--- config.mk ---
export PLATFORM = asap7
export DESIGN_NAME = onehot_lane_sel
export DESIGN_NICKNAME = d
export VERILOG_FILES = /design/src/rtl/lane_pkg.sv /design/src/rtl/onehot_dec.sv /design/src/rtl/onehot_lane_sel.sv
export SDC_FILE = /design/constraint.sdc
export NUM_CORES = 1
export LEC_CHECK = 0
export BUFFER_PORTS_ARGS = -buffer_cell BUFx2_ASAP7_75t_R
export CAP_MARGIN = 20
export CORE_MARGIN = 1.5
export CORE_UTILIZATION = 40
export CORNER = WC
export DETAILED_ROUTE_END_ITERATION = 10
export PLACE_DENSITY = 0.61
export SLEW_MARGIN = 15
export SYNTH_ARGS = -nofsm -noshare
export SYNTH_HDL_FRONTEND = slang
export SYNTH_HIERARCHICAL = 1
export SYNTH_MINIMUM_KEEP_SIZE = 0
export SYNTH_SLANG_ARGS = --single-unit
--- constraint.sdc ---
# times in ps, capacitances in fF
create_clock -name clk -period 650 [get_ports clk]
set_clock_uncertainty 10 [all_clocks]
set_input_delay 65 -clock clk [delete_from_list [all_inputs] [get_ports clk]]
set_output_delay 65 -clock clk [all_outputs]
set_load 2 [all_outputs]
--- src/rtl/lane_pkg.sv ---
// Shared definitions for the lane selector: command encodings and default lane geometry.
package lane_pkg;

  typedef enum logic [1:0] {
    MODE_LOAD  = 2'b00,
    MODE_ROTL  = 2'b01,
    MODE_ROTR  = 2'b10,
    MODE_CLEAR = 2'b11
  } mode_e;

  localparam int LANE_IDX_W = 4;
  localparam int LANE_COUNT = 16;

endpackage

--- src/rtl/onehot_dec.sv ---
// Parametrised binary-to-one-hot decoder; indices at or beyond OUT_W decode to all-zero
// and drop the in-range flag.
module onehot_dec #(
  parameter int IDX_W = 4,
  parameter int OUT_W = 16
) (
  input  logic [IDX_W-1:0] idx,
  output logic [OUT_W-1:0] onehot,
  output logic             in_range
);

  localparam logic [IDX_W:0] OUT_W_L = OUT_W[IDX_W:0];

  // Range test and decode
  always_comb begin
    in_range = ({1'b0, idx} < OUT_W_L);
    onehot   = {OUT_W{1'b0}};
    for (int i = 0; i < OUT_W; i++) begin
      if (in_range && (idx == IDX_W'(i))) begin
        onehot[i] = 1'b1;
      end else begin
        onehot[i] = 1'b0;
      end
    end
  end

endmodule

--- src/rtl/onehot_lane_sel.sv ---
// Registered index-to-one-hot lane selector with load/rotate/clear commands and a
// valid/ready handshake on both sides (no skid buffer; full throughput).
module onehot_lane_sel
  import lane_pkg::*;
#(
  parameter int IDX_W = LANE_IDX_W,
  parameter int OUT_W = LANE_COUNT
) (
  input  logic             clk,
  input  logic             rst,
  input  logic             in_valid,
  output logic             in_ready,
  input  logic [1:0]       in_mode,
  input  logic [IDX_W-1:0] in_idx,
  output logic             out_valid,
  input  logic             out_ready,
  output logic [OUT_W-1:0] out_onehot,
  output logic [IDX_W-1:0] out_idx,
  output logic             out_err
);

  localparam logic [IDX_W-1:0] LAST_IDX = IDX_W'(OUT_W - 1);
  localparam logic [IDX_W-1:0] ZERO_IDX = {IDX_W{1'b0}};
  localparam logic [OUT_W-1:0] ZERO_OH  = {OUT_W{1'b0}};
  localparam logic [OUT_W-1:0] LANE0_OH = {{(OUT_W-1){1'b0}}, 1'b1};

  if ((OUT_W > (2 ** IDX_W)) || (OUT_W < 2)) begin : g_bad_geometry
    $fatal(1, "onehot_lane_sel: OUT_W must satisfy 2 <= OUT_W <= 2**IDX_W");
  end

  logic [OUT_W-1:0] cur_r;
  logic [IDX_W-1:0] cur_idx_r;
  logic             out_valid_r;
  logic [OUT_W-1:0] out_onehot_r;
  logic [IDX_W-1:0] out_idx_r;
  logic             out_err_r;

  logic [IDX_W-1:0] dec_idx_s;
  logic [OUT_W-1:0] dec_onehot_s;
  logic             dec_in_range_s;
  logic             want_sel_s;
  logic             rot_err_s;
  logic             nxt_err_s;
  logic [OUT_W-1:0] nxt_cur_s;
  logic [IDX_W-1:0] nxt_idx_s;
  logic             accept_s;

  assign in_ready = !out_valid_r || out_ready;
  assign accept_s = in_valid && in_ready;

  // Candidate index per command; rotating an empty selection is an error, not a reload
  always_comb begin
    dec_idx_s  = in_idx;
    want_sel_s = 1'b0;
    rot_err_s  = 1'b0;
    case (in_mode)
      MODE_LOAD: begin
        dec_idx_s  = in_idx;
        want_sel_s = 1'b1;
      end
      MODE_ROTL: begin
        if (cur_r == ZERO_OH) begin
          dec_idx_s = cur_idx_r;
          rot_err_s = 1'b1;
        end else begin
          dec_idx_s  = (cur_idx_r == LAST_IDX) ? ZERO_IDX : cur_idx_r + IDX_W'(1);
          want_sel_s = 1'b1;
        end
      end
      MODE_ROTR: begin
        if (cur_r == ZERO_OH) begin
          dec_idx_s = cur_idx_r;
          rot_err_s = 1'b1;
        end else begin
          dec_idx_s  = (cur_idx_r == ZERO_IDX) ? LAST_IDX : cur_idx_r - IDX_W'(1);
          want_sel_s = 1'b1;
        end
      end
      MODE_CLEAR: begin
        dec_idx_s  = in_idx;
        want_sel_s = 1'b0;
      end
      default: begin
        dec_idx_s  = in_idx;
        want_sel_s = 1'b0;
      end
    endcase
  end

  onehot_dec #(
    .IDX_W (IDX_W),
    .OUT_W (OUT_W)
  ) u_dec (
    .idx      (dec_idx_s),
    .onehot   (dec_onehot_s),
    .in_range (dec_in_range_s)
  );

  // Resolve the post-command selection; an out-of-range load leaves no lane selected
  always_comb begin
    nxt_err_s = rot_err_s || (want_sel_s && !dec_in_range_s);
    if (want_sel_s && dec_in_range_s) begin
      nxt_cur_s = dec_onehot_s;
      nxt_idx_s = dec_idx_s;
    end else begin
      nxt_cur_s = ZERO_OH;
      nxt_idx_s = ZERO_IDX;
    end
  end

  // Selection state and output register; everything freezes while the consumer stalls
  always_ff @(posedge clk) begin
    if (rst) begin
      cur_r        <= LANE0_OH;
      cur_idx_r    <= ZERO_IDX;
      out_valid_r  <= 1'b0;
      out_onehot_r <= ZERO_OH;
      out_idx_r    <= ZERO_IDX;
      out_err_r    <= 1'b0;
    end else if (accept_s) begin
      cur_r        <= nxt_cur_s;
      cur_idx_r    <= nxt_idx_s;
      out_valid_r  <= 1'b1;
      out_onehot_r <= nxt_cur_s;
      out_idx_r    <= nxt_idx_s;
      out_err_r    <= nxt_err_s;
    end else if (out_ready) begin
      out_valid_r  <= 1'b0;
    end else begin
      out_valid_r  <= out_valid_r;
    end
  end

  assign out_valid  = out_valid_r;
  assign out_onehot = out_onehot_r;
  assign out_idx    = out_idx_r;
  assign out_err    = out_err_r;

endmodule

==> impl_metrics.csv <==
group,metric,value,unit
final_layout,final_cell_mix,"37 x BUFx2, 28 x INVx1, 23 x DFFHQNx1",
detailed_routing,drt_iter0_drc,12,
setup_path,cp_max_fo,11,
worst_hold_path,hold_path_depth,3,
pwr,pwr-share-clk,0.204,
die,io_pins,33,
placement,gp_congestion,0.510,
detailed_routing,vias_per_cell,6.44,
detailed_routing,drc_errors,0,
clock_network,numClockSinks,23,
logic_synthesis,synthTopCellsByArea,"DFFHQNx1 29%, AOI22x1 9.9%, BUFx2 8.4%, NOR2x1 6.3%, INVx1 5.2%",
pwr,power.share.switching,0.325,
placement,dp_hpwl,356,um
timing,fin_setup_tns,0,ps
pwr,seq_power_share,0.485,
global_routing,grt_overflow,0,
final_layout,finalNetCount,207,
clock_network,clkTransAtPathRegs,62,ps
clock_network,cts_buffers,3,
detailed_routing,vias,1609,
final_layout,fin_util,0.447,
die,start_util,0.423,
pwr,cell_internal_pwr,0.0479,mW
worst_hold_path,hold_start,"in_valid",
logic_synthesis,ys_warn_count,33,
die,die-area,114,um^2
timing,drv_slew,0,
global_routing,grt_pass1_wl,726,um
clock_network,cts-root-buf,"BUFx2",
detailed_routing,dr.pass1.iters,2,
timing,rsz0062_at_grt,"no",
timing,setup_viol,0,
setup_path,r2r_slack,64,ps
pwr,max-vdd-ir-drop,639,uV
clock_network,cts_tree,"built",
die,fp.coreArea,55.5,um^2
pwr,p_total,0.0714,mW
global_routing,track_usage,0.0492,
clock_network,ctsResizeCount,0,
final_layout,area_growth_syn_to_layout,5.46,%
final_layout,drive_above_1_share,0.403,
final_layout,mostFrequentLayoutCell,"BUFx2",
setup_path,cp_slowest_cell,"AND4x1",
timing,fmax,1710,MHz
pwr,p_switching,0.0232,mW
clock_network,post-cts-setup-buffers,0,
die,rows,27,
final_layout,seqCellArea,6.71,um^2
timing,fin_crit,586,ps
timing,period_share,0.902,
timing,worstMarginPinSlew,223,ps
final_layout,multi_input_area,12.1,um^2
job,cap_violations,0,
setup_path,worstReg2RegStart,"cur_r[6]",
logic_synthesis,syn_avg_cell_area,0.123,um^2
clock_network,ctsLongestPathBuffers,2,
detailed_routing,routedLengthm2,179,um
status,status,"finished clean",
pwr,combPwrFrac,0.312,
placement,portBuffers,32,
logic_synthesis,syn_inst,191,
detailed_routing,detail_route.wl_per_cell,1.80,um
logic_synthesis,synthesis.area,23.5,um^2
die,die_w,10.7,um
setup_path,max_stage_delay,110,ps
timing,slew_headroom,0.304,
die,dieHeight,10.7,um
clock_network,clk_latency,72,ps
setup_path,path_cells,"AND4x1 > AND5x2 > AND2x2 > OR5x1 > AND4x1 > AND4x2 > AOI22x1 > NOR2x1",
global_routing,grt_max_degree,21,
placement,placed_area,24.5,um^2
timing,hold_viol,0,
setup_path,start_kind,"register",
logic_synthesis,async_reset_ff_frac,0,
detailed_routing,dr_wl_m4,41,um
logic_synthesis,ys_types,36,
setup_path,crit_path_end_kind,"register",
clock_network,ctsHoldBuffers,0,
pwr,powerDensity,2880,nW/um^2
final_layout,fillCellCount,291,
detailed_routing,wl,451,um
logic_synthesis,synth_nets,201,
detailed_routing,wl_m3,217,um
setup_path,required,689,ps
logic_synthesis,ys_seq_area_frac,0.285,
detailed_routing,ant_nets,0,
final_layout,n_antenna_cell,0,
worst_hold_path,min_path_type,"input pin to register",
setup_path,r2r_cells,8,
logic_synthesis,synth_ff_type,"DFFHQNx1",
final_layout,final_cell_area,24.8,um^2
setup_path,startpoint,"cur_r[6]",
setup_path,crit_type,"register to register",
logic_synthesis,ys_ff_latch,23,
setup_path,crit_arrival,625,ps
logic_synthesis,synth_top_area_share,0.285,
setup_path,critPathMostFrequentCell,"AND4x1",
logic_synthesis,synth_top_cell_by_area,"DFFHQNx1",
pwr,p_leak,297,nW
global_routing,first_global_vias,1520,
clock_network,h-tree-depth,1,
==> layer usage <==
metal  GRT usage  vias to the layer above  part of all wire
M1             -                      633                 -
M2         0.109                      875              0.40
M3        0.0993                       82              0.48
M4        0.0197                       19             0.091
M5        0.0104                        0             0.029
M6             0                        0                 0
M7             0                        -                 0
==> registers in the layout (all words and copies together) (netlist names) <==
register,count
out_onehot,1
out_idx,4
out_valid,1
cur_r,16
out_err,1
==> final cells by class <==
class / instances / share of cell area
multi-input cells: 102 / 0.487
repair buffers: 34 / 0.101
flip-flops and latches: 23 / 0.271
inverters: 32 / 0.0647
clock buffers: 4 / 0.0118
tie cells: 1 / 0.00176
well taps: 54 / 0.0635
==> logic make-up after synthesis <==
logic type | share of synthesized area
and+or+nand+nor | 0.257
AOI/OAI and AO/OA | 0.215
DFF | 0.285
xor gates and xnor gates | 0.0416
other | 0.00186
buffers and inverters | 0.199
==> power groups by stage <==
stage          Sequential [mW]  Clock [mW]  Combinational (mW)
2_1_floorplan           0.0357           0              0.0231
3_3_place_gp            0.0360           0              0.0220
3_5_place_dp            0.0360           0              0.0222
4_1_cts                 0.0346      0.0151              0.0223
5_1_grt                 0.0347      0.0155              0.0232
6_report                0.0346      0.0145              0.0222
==> synthesized netlist by cell type, types with 2 or more instances <==
master     n
AOI21x1    3
NOR2x2     2
AND4x1     3
NAND2x1    6
AO32x1     4
INVx4      2
INVx5      2
AOI22x1   16
AO21x1     7
AND3x2     6
NOR2x1    17
BUFx3      2
BUFx12f    3
DFFHQNx1  23
AND4x2     9
AND5x2     2
AO222x2    2
XNOR2x2    4
INVx1     28
BUFx2     27
AND2x2     7
OR4x1      2
==> worst paths after layout <==
kind,to
min reg2reg,out_onehot[0]
min,out_valid
max,cur_r[7]
max reg2reg,cur_r[7]
==> worst max-delay path: cells and delay by family (launching register included) <==
kind | cells | cell delay, ps
compound gates | 1 | 22
flops | 1 | 94
simple gates | 7 | 430
==> per-stage QoR <==
step                hold WS (ps)  cells  setup WS, ps
floorplan                   62.5    191           116
global placement            87.5    246          84.0
detailed placement          88.2    246          81.6
CTS                         6.77    250          68.1
global route                6.03    250          49.2
finish                      10.3    250          63.6
(Power assumes the default switching activity.)
